## src/rtl/gpp_pkg.sv

```systemverilog
// gpp_pkg
// Shared definitions for the calculator datapath control blocks:
//   - state_t      : execute sequencer state encoding
//   - COND_*       : condition code values carried on req_cond
//   - FLG_*        : bit positions of Z/N/C/V inside every 4-bit flags vector
package gpp_pkg;

  typedef enum logic [2:0] {
    ST_IDLE,
    ST_COND,
    ST_READ,
    ST_EXEC,
    ST_WB,
    ST_DONE
  } state_t;

  localparam logic [2:0] COND_AL = 3'd0;
  localparam logic [2:0] COND_EQ = 3'd1;
  localparam logic [2:0] COND_NE = 3'd2;
  localparam logic [2:0] COND_CS = 3'd3;
  localparam logic [2:0] COND_CC = 3'd4;
  localparam logic [2:0] COND_MI = 3'd5;
  localparam logic [2:0] COND_GE = 3'd6;
  localparam logic [2:0] COND_LT = 3'd7;

  localparam int FLG_Z = 3;
  localparam int FLG_N = 2;
  localparam int FLG_C = 1;
  localparam int FLG_V = 0;

endpackage

```

## src/rtl/exec_sequencer_if.sv

```systemverilog
// exec_sequencer_if
// Bundles every non-clock/reset signal of the execute sequencer.
//   master : the sequencer itself (drives handshake ready, register file
//            addresses/write port, ALU inputs, flags write port, status)
//   slave  : the surrounding datapath (drives requests, read data, ALU
//            results and the current flags)
interface exec_sequencer_if #(
  parameter int DW = 8,
  parameter int AW = 3
);

  logic          req_valid;
  logic          req_ready;
  logic [3:0]    req_op;
  logic [2:0]    req_cond;
  logic          req_wb;
  logic          req_wf;
  logic [AW-1:0] req_rd;
  logic [AW-1:0] req_ra;
  logic [AW-1:0] req_rb;

  logic [AW-1:0] rf_ra_addr;
  logic [AW-1:0] rf_rb_addr;
  logic [DW-1:0] rf_ra_data;
  logic [DW-1:0] rf_rb_data;

  logic [3:0]    alu_op;
  logic [DW-1:0] alu_a;
  logic [DW-1:0] alu_b;
  logic [DW-1:0] alu_res;
  logic [3:0]    alu_flags;

  logic [3:0]    flags_in;
  logic          flags_w;
  logic [3:0]    flags_d;

  logic          rf_we;
  logic [AW-1:0] rf_waddr;
  logic [DW-1:0] rf_wdata;

  logic          done;
  logic          skipped;
  logic          busy;

  modport master (
    input  req_valid, req_op, req_cond, req_wb, req_wf, req_rd, req_ra, req_rb,
    input  rf_ra_data, rf_rb_data, alu_res, alu_flags, flags_in,
    output req_ready, rf_ra_addr, rf_rb_addr, alu_op, alu_a, alu_b,
    output flags_w, flags_d, rf_we, rf_waddr, rf_wdata, done, skipped, busy
  );

  modport slave (
    output req_valid, req_op, req_cond, req_wb, req_wf, req_rd, req_ra, req_rb,
    output rf_ra_data, rf_rb_data, alu_res, alu_flags, flags_in,
    input  req_ready, rf_ra_addr, rf_rb_addr, alu_op, alu_a, alu_b,
    input  flags_w, flags_d, rf_we, rf_waddr, rf_wdata, done, skipped, busy
  );

endinterface

```

## src/rtl/exec_sequencer_cond_eval.sv

```systemverilog
// cond_eval
// Combinational condition-code check.
//   cond  in  3  condition code (COND_AL..COND_LT)
//   flags in  4  {Z,N,C,V}
//   pass  out 1  condition holds
module cond_eval
  import gpp_pkg::*;
(
  input  logic [2:0] cond,
  input  logic [3:0] flags,
  output logic       pass
);

  // One case arm per code; GE/LT compare N against V for signed ordering.
  always_comb begin
    pass = 1'b0;
    case (cond)
      COND_AL: pass = 1'b1;
      COND_EQ: pass = flags[FLG_Z];
      COND_NE: pass = !flags[FLG_Z];
      COND_CS: pass = flags[FLG_C];
      COND_CC: pass = !flags[FLG_C];
      COND_MI: pass = flags[FLG_N];
      COND_GE: pass = (flags[FLG_N] == flags[FLG_V]);
      COND_LT: pass = (flags[FLG_N] != flags[FLG_V]);
      default: pass = 1'b0;
    endcase
  end

endmodule

```

## src/rtl/exec_sequencer.sv

```systemverilog
// exec_sequencer
// Multi-cycle execute controller: accepts one op over valid/ready, checks
// its condition against the flags, reads two operands, drives the ALU and
// writes back result and flags.
//   clk  in  clock, rising edge
//   rst  in  asynchronous, active-low reset
//   bus  exec_sequencer_if.master : handshake, register file, ALU, flags, status
module exec_sequencer
  import gpp_pkg::*;
#(
  parameter int DW = 8,
  parameter int AW = 3
) (
  input  logic                clk,
  input  logic                rst,
  exec_sequencer_if.master    bus
);

  state_t        state_q;

  logic [3:0]    op_q;
  logic [2:0]    cond_q;
  logic          wb_q;
  logic          wf_q;
  logic [AW-1:0] rd_q;
  logic [AW-1:0] ra_q;
  logic [AW-1:0] rb_q;
  logic          skip_q;
  logic [DW-1:0] res_q;
  logic [3:0]    flg_q;

  logic          ready_q;
  logic          busy_q;
  logic          done_q;
  logic          skipped_q;
  logic          rf_we_q;
  logic          flags_w_q;
  logic [AW-1:0] ra_addr_q;
  logic [AW-1:0] rb_addr_q;
  logic [3:0]    alu_op_q;
  logic          exec_q;
  logic          wb_phase_q;

  logic          cond_pass;

  cond_eval u_cond_eval (
    .cond  (cond_q),
    .flags (bus.flags_in),
    .pass  (cond_pass)
  );

  // Sequencer FSM. Every output flag is set on the transition into the state
  // that owns it, so status and strobes come straight from flops. Reset
  // clears rf_we/flags_w asynchronously, so a WB cycle cut short never writes.
  always_ff @(posedge clk or negedge rst) begin
    if (!rst) begin
      state_q    <= ST_IDLE;
      op_q       <= '0;
      cond_q     <= '0;
      wb_q       <= 1'b0;
      wf_q       <= 1'b0;
      rd_q       <= '0;
      ra_q       <= '0;
      rb_q       <= '0;
      skip_q     <= 1'b0;
      res_q      <= '0;
      flg_q      <= '0;
      ready_q    <= 1'b1;
      busy_q     <= 1'b0;
      done_q     <= 1'b0;
      skipped_q  <= 1'b0;
      rf_we_q    <= 1'b0;
      flags_w_q  <= 1'b0;
      ra_addr_q  <= '0;
      rb_addr_q  <= '0;
      alu_op_q   <= '0;
      exec_q     <= 1'b0;
      wb_phase_q <= 1'b0;
    end else begin
      case (state_q)
        ST_IDLE: begin
          if (bus.req_valid) begin
            op_q    <= bus.req_op;
            cond_q  <= bus.req_cond;
            wb_q    <= bus.req_wb;
            wf_q    <= bus.req_wf;
            rd_q    <= bus.req_rd;
            ra_q    <= bus.req_ra;
            rb_q    <= bus.req_rb;
            ready_q <= 1'b0;
            busy_q  <= 1'b1;
            state_q <= ST_COND;
          end
        end
        ST_COND: begin
          if (cond_pass) begin
            ra_addr_q <= ra_q;
            rb_addr_q <= rb_q;
            state_q   <= ST_READ;
          end else begin
            skip_q    <= 1'b1;
            done_q    <= 1'b1;
            skipped_q <= 1'b1;
            state_q   <= ST_DONE;
          end
        end
        ST_READ: begin
          alu_op_q <= op_q;
          exec_q   <= 1'b1;
          state_q  <= ST_EXEC;
        end
        ST_EXEC: begin
          res_q      <= bus.alu_res;
          flg_q      <= bus.alu_flags;
          alu_op_q   <= '0;
          exec_q     <= 1'b0;
          ra_addr_q  <= '0;
          rb_addr_q  <= '0;
          rf_we_q    <= wb_q;
          flags_w_q  <= wf_q;
          wb_phase_q <= 1'b1;
          state_q    <= ST_WB;
        end
        ST_WB: begin
          rf_we_q    <= 1'b0;
          flags_w_q  <= 1'b0;
          wb_phase_q <= 1'b0;
          done_q     <= 1'b1;
          skipped_q  <= skip_q;
          state_q    <= ST_DONE;
        end
        ST_DONE: begin
          done_q    <= 1'b0;
          skipped_q <= 1'b0;
          skip_q    <= 1'b0;
          ready_q   <= 1'b1;
          busy_q    <= 1'b0;
          state_q   <= ST_IDLE;
        end
        default: begin
          ready_q <= 1'b1;
          busy_q  <= 1'b0;
          state_q <= ST_IDLE;
        end
      endcase
    end
  end

  // Operand data only becomes valid in EXEC, so the ALU inputs are gated
  // from the register file read data rather than registered.
  assign bus.alu_a      = exec_q ? bus.rf_ra_data : '0;
  assign bus.alu_b      = exec_q ? bus.rf_rb_data : '0;
  assign bus.alu_op     = alu_op_q;
  assign bus.rf_ra_addr = ra_addr_q;
  assign bus.rf_rb_addr = rb_addr_q;

  assign bus.rf_we      = rf_we_q;
  assign bus.rf_waddr   = wb_phase_q ? rd_q  : '0;
  assign bus.rf_wdata   = wb_phase_q ? res_q : '0;
  assign bus.flags_w    = flags_w_q;
  assign bus.flags_d    = wb_phase_q ? flg_q : '0;

  assign bus.req_ready  = ready_q;
  assign bus.busy       = busy_q;
  assign bus.done       = done_q;
  assign bus.skipped    = skipped_q;

endmodule
```

## src/flat_wrapper.sv

```systemverilog
// flat-port wrapper written by rule: the top's interface ports become plain ports
module exec_sequencer_flat import gpp_pkg::*;
#(
  parameter int DW = 8,
  parameter int AW = 3
)
  (clk, rst, bus_req_valid, bus_req_op, bus_req_cond, bus_req_wb, bus_req_wf, bus_req_rd, bus_req_ra, bus_req_rb, bus_rf_ra_data, bus_rf_rb_data, bus_alu_res, bus_alu_flags, bus_flags_in, bus_req_ready, bus_rf_ra_addr, bus_rf_rb_addr, bus_alu_op, bus_alu_a, bus_alu_b, bus_flags_w, bus_flags_d, bus_rf_we, bus_rf_waddr, bus_rf_wdata, bus_done, bus_skipped, bus_busy);
  exec_sequencer_if #(.DW(DW), .AW(AW)) bus_i ();
  input  logic clk;
  input  logic rst;
  input wire logic [$bits(bus_i.req_valid)-1:0] bus_req_valid;
  input wire logic [$bits(bus_i.req_op)-1:0] bus_req_op;
  input wire logic [$bits(bus_i.req_cond)-1:0] bus_req_cond;
  input wire logic [$bits(bus_i.req_wb)-1:0] bus_req_wb;
  input wire logic [$bits(bus_i.req_wf)-1:0] bus_req_wf;
  input wire logic [$bits(bus_i.req_rd)-1:0] bus_req_rd;
  input wire logic [$bits(bus_i.req_ra)-1:0] bus_req_ra;
  input wire logic [$bits(bus_i.req_rb)-1:0] bus_req_rb;
  input wire logic [$bits(bus_i.rf_ra_data)-1:0] bus_rf_ra_data;
  input wire logic [$bits(bus_i.rf_rb_data)-1:0] bus_rf_rb_data;
  input wire logic [$bits(bus_i.alu_res)-1:0] bus_alu_res;
  input wire logic [$bits(bus_i.alu_flags)-1:0] bus_alu_flags;
  input wire logic [$bits(bus_i.flags_in)-1:0] bus_flags_in;
  output wire logic [$bits(bus_i.req_ready)-1:0] bus_req_ready;
  output wire logic [$bits(bus_i.rf_ra_addr)-1:0] bus_rf_ra_addr;
  output wire logic [$bits(bus_i.rf_rb_addr)-1:0] bus_rf_rb_addr;
  output wire logic [$bits(bus_i.alu_op)-1:0] bus_alu_op;
  output wire logic [$bits(bus_i.alu_a)-1:0] bus_alu_a;
  output wire logic [$bits(bus_i.alu_b)-1:0] bus_alu_b;
  output wire logic [$bits(bus_i.flags_w)-1:0] bus_flags_w;
  output wire logic [$bits(bus_i.flags_d)-1:0] bus_flags_d;
  output wire logic [$bits(bus_i.rf_we)-1:0] bus_rf_we;
  output wire logic [$bits(bus_i.rf_waddr)-1:0] bus_rf_waddr;
  output wire logic [$bits(bus_i.rf_wdata)-1:0] bus_rf_wdata;
  output wire logic [$bits(bus_i.done)-1:0] bus_done;
  output wire logic [$bits(bus_i.skipped)-1:0] bus_skipped;
  output wire logic [$bits(bus_i.busy)-1:0] bus_busy;
  assign bus_i.req_valid = bus_req_valid;
  assign bus_i.req_op = bus_req_op;
  assign bus_i.req_cond = bus_req_cond;
  assign bus_i.req_wb = bus_req_wb;
  assign bus_i.req_wf = bus_req_wf;
  assign bus_i.req_rd = bus_req_rd;
  assign bus_i.req_ra = bus_req_ra;
  assign bus_i.req_rb = bus_req_rb;
  assign bus_i.rf_ra_data = bus_rf_ra_data;
  assign bus_i.rf_rb_data = bus_rf_rb_data;
  assign bus_i.alu_res = bus_alu_res;
  assign bus_i.alu_flags = bus_alu_flags;
  assign bus_i.flags_in = bus_flags_in;
  assign bus_req_ready = bus_i.req_ready;
  assign bus_rf_ra_addr = bus_i.rf_ra_addr;
  assign bus_rf_rb_addr = bus_i.rf_rb_addr;
  assign bus_alu_op = bus_i.alu_op;
  assign bus_alu_a = bus_i.alu_a;
  assign bus_alu_b = bus_i.alu_b;
  assign bus_flags_w = bus_i.flags_w;
  assign bus_flags_d = bus_i.flags_d;
  assign bus_rf_we = bus_i.rf_we;
  assign bus_rf_waddr = bus_i.rf_waddr;
  assign bus_rf_wdata = bus_i.rf_wdata;
  assign bus_done = bus_i.done;
  assign bus_skipped = bus_i.skipped;
  assign bus_busy = bus_i.busy;
  exec_sequencer #(.DW(DW), .AW(AW)) u_core (.clk(clk), .rst(rst), .bus(bus_i));
endmodule
```

## config.mk

```make
export PLATFORM = asap7
export DESIGN_NAME = exec_sequencer_flat
export DESIGN_NICKNAME = d
export VERILOG_FILES = /design/src/rtl/gpp_pkg.sv /design/src/rtl/exec_sequencer_if.sv /design/src/rtl/exec_sequencer_cond_eval.sv /design/src/rtl/exec_sequencer.sv /design/src/flat_wrapper.sv
export SDC_FILE = /design/constraint.sdc
export NUM_CORES = 1
export LEC_CHECK = 0
export ABC_AREA = 1
export BUFFER_PORTS_ARGS = -buffer_cell BUFx2_ASAP7_75t_R
export CORE_ASPECT_RATIO = 0.75
export CORE_MARGIN = 0.5
export CORE_UTILIZATION = 35
export CORNER = TC
export DETAILED_ROUTE_END_ITERATION = 10
export GPL_TIMING_DRIVEN = 0
export RECOVER_POWER = 100
export REMOVE_ABC_BUFFERS = 1
export SLEW_MARGIN = 20
export SYNTH_ARGS = -nofsm -noshare
export SYNTH_HDL_FRONTEND = slang
export SYNTH_SLANG_ARGS = --single-unit
```

## constraint.sdc

```tcl
# times in ps, capacitances in fF
create_clock -name clk -period 320 [get_ports clk]
set_clock_uncertainty 15 [all_clocks]
set_input_delay 80 -clock clk [delete_from_list [all_inputs] [get_ports clk]]
set_output_delay 80 -clock clk [all_outputs]
set_load 1 [all_outputs]
```

==> metrics.md <==
| Metric | Value |
|---|---|
| CP Data Arrival Time | `336 ps` |
| Yosys reg bits | `52` |
| Critical Path End Type | `register` |
| Synth cell count leaders | `DFFASRHQNx1 (52), INVx1 (43), NOR2x1 (42), AO21x1 (34), AND3x1 (19)` |
| Bufs on Longest Clock Path | `2` |
| Average cell area after synthesis | `0.141 um2` |
| FFs w/ async S/R, synth | `100%` |
| Clock root cell | `BUFx4` |
| Final Critical Period | `309 ps` |
| Fin nets | `491` |
| RePlAce Congestion | `0.539` |
| Syn Inst Count | `284` |
| Residual DRC | `0` |
| Slew headroom | `55.9%` |
| Startpoint types | `register` |
| Worst Hold Class | `in -> async` |
| Core area | `113 um2` |
| Row Count | `34` |
| Worst Tran Pin Value | `141 ps` |
| Io pins | `100` |
| ANT cells | `0` |
| DRT iter0 DRCs | `49` |
| Count leader, synth | `DFFASRHQNx1` |
| Layout area overhead | `29.6%` |
| Die Span Y | `10.3 um` |
| Fill cells | `587` |
| WL final | `762 um` |
| Setup Crit Path Kind | `reg -> reg` |
| Routed WL per cell | `1.51 um` |
| Final Cycle Share | `96.5%` |
| Critical path peak fanout | `6` |
| Most used flip-flop cell after synthesis | `DFFASRHQNx1` |
| Initial core utilization | `35.5%` |
| Final hold vios | `0` |
| Max-slew violation count | `0` |
| WL M2 | `329 um` |
| WL M4 | `87 um` |
| Post-synth top area share | `49.1%` |
| DR WL M3 | `324 um` |
| Unrepaired setup endpoints after global routing | `false` |
| Setup-failing EPs final | `0` |
| H-tree depth | `2` |
| Worst-Skew Late Latency | `58 ps` |
| Total Routing Usage GR | `7.02%` |
| Area leader, netlist | `DFFASRHQNx1` |
| Clock-pin transition on the worst setup and hold timing paths | `27 ps` |
| Largest net degree at the start of global routing | `53` |
| Total gr overflow | `0` |
| Vias | `2,875` |
| CTS tree | `built` |
| Clk sinks | `52` |
| Leak pwr | `34.6 nW` |
| Number of global-route vias before repair | `2,781` |
| Total Neg Setup Slack | `0 ps` |
| Drt pass-1 iters | `2` |
| Synthesized area | `40.2 um2` |
| Setup WS pre-CTS | `-48.4 ps` |
| Vias/cell | `5.68` |
| Die width | `13.4 um` |
| Die footprint | `137 um2` |
| Yosys warns | `1` |
| Max cap viols | `0` |
| Final worst slack | `11.3 ps` |
| Global-route wire length before repair | `1260 um` |
| PwrDens | `18,500 mW/mm2` |
| FMAX | `3.24 GHz` |
| Share of layout cells above drive strength 1 | `34.7%` |
| Routed Antenna Nets | `0` |
| Outcome | `complete, no violations` |
| Post-synthesis sequential area ratio | `49.1%` |
| Critical Path RT | `348 ps` |
| Number of CTS-inserted buffers | `5` |
| Final Util | `46.1%` |
| PortBufs | `99` |
| Synth cell types | `27` |
| Hold Buf Count CTS | `0` |
| Dpl hpwl | `566 um` |
| Worst vdd ir | `3.98 mV` |
| Dominant cells by area after synthesis | `DFFASRHQNx1 (49%), NOR2x1 (9.1%), AO21x1 (7.4%)` |
[per-stage QoR]
step | hold WS, ps | cells | area, um2 | total power [mW]
6_report | 2.22 | 506 | 52.1 | 0.961
5_1_grt | 0.465 | 506 | 52.1 | 1.00
2_1_floorplan | 38.3 | 322 | 41.0 | 0.725
3_3_place_gp | 41.8 | 489 | 50.2 | 0.839
4_1_cts | 21.9 | 498 | 51.2 | 0.950
3_5_place_dp | 41.6 | 489 | 50.2 | 0.844
[critical path, cell delays in order, from the launching register on]
cell and delay (ps):
DFFASRHQNx1 100, BUFx4 51, NOR2x1 14, OAI21x1 12, NOR2x1 15, NOR2x1 14
AOI21x1 18, BUFx4 29, NOR2x1 11, OAI21x1 14
[cells in the final DEF, fill, tap and decap left out, drive strengths merged]
| cell type | count |
|---|---|
| AO21 | 34 |
| OAI21 | 14 |
| AOI21 | 8 |
| NOR3 | 2 |
| AO22 | 4 |
| OR4 | 1 |
| XOR2 | 1 |
| OA21 | 1 |
| AND2 | 18 |
| INV | 48 |
| NAND3 | 2 |
| TIEHI | 52 |
| NAND2 | 17 |
| AND3 | 19 |
| DFFASRHQN | 52 |
| AO32 | 2 |
| BUF | 116 |
| NOR2 | 46 |
| XNOR2 | 1 |
[layer usage]
layer	track usage, %	part of all wire (%)	vias to the layer above
M7	0	0	-
M6	0	0	0
M5	1.66	2.8	0
M4	3.16	11	46
M3	12.7	43	168
M2	17.2	43	1521
M1	-	-	1140
[area by class of cell]
type	count	area [um2]	area share, %
multi-input combinational	170	16.9	32.5
timing repair buffer	109	8.18	15.7
inverter	48	2.22	4.26
tap	68	1.98	3.81
sequential	52	19.7	37.9
clock buffer	7	0.787	1.51
tie	52	2.27	4.37
[report_power, final]
part | leakage, nW | switching (mW) | total (mW) | internal (mW)
Clock | 0.972 | 0.0577 | 0.102 | 0.0447
Combinational | 25.1 | 0.273 | 0.497 | 0.224
Sequential | 8.60 | 0.0606 | 0.362 | 0.302
Total | 34.6 | 0.391 | 0.961 | 0.570
[final timing paths]
kind | startpoint | to | slack (ps) | depth (start not counted)
max reg2reg | u_core.cond_q[0]$_DFFE_PN0P_ | u_core.skip_q$_DFFE_PN0P_ | 11 | 9
min reg2reg | u_core.bus.rf_rb_addr[0]$_DFFE_PN0P_ | u_core.bus.rf_rb_addr[0]$_DFFE_PN0P_ | 40 | 1
max | u_core.cond_q[0]$_DFFE_PN0P_ | u_core.skip_q$_DFFE_PN0P_ | 11 | 9
min | rst | u_core.bus.alu_op[3]$_DFFE_PN0P_ | 2 | 1
max in group asynchronous | rst | u_core.bus.req_ready$_DFFE_PN1P_ | 173 | 2
min in group clk | bus_alu_res[4] | u_core.res_q[4]$_DFFE_PN0P_ | 23 | 2
[logic make-up after synthesis]
logic type      share of synthesized area, %
xor+xnor                               0.799
buf+inv                                 9.00
simple gates                            25.1
compound gates                          15.9
flops                                   49.1
other cells                            0.109
[what timing repair did]
action / CTS / global route
setup endpoints to repair: 37 / 23
setup buffers: 2 / 6
pin swaps: 0 / 1
gates resized for setup: 1 / 2
hold endpoints to repair: 0 / 0
[state kept, by name, indices dropped and copies added (netlist names), 3 cells and up]
| signal | count |
|---|---|
| u_core.ra_q | 3 |
| u_core.op_q | 4 |
| u_core.bus.rf_rb_addr | 3 |
| u_core.state_q | 3 |
| u_core.bus.alu_op | 4 |
| u_core.cond_q | 3 |
| u_core.bus.rf_ra_addr | 3 |
| u_core.rd_q | 3 |
| u_core.flg_q | 4 |
| u_core.res_q | 8 |
| u_core.rb_q | 3 |
Power figures use the tool's default switching activity.
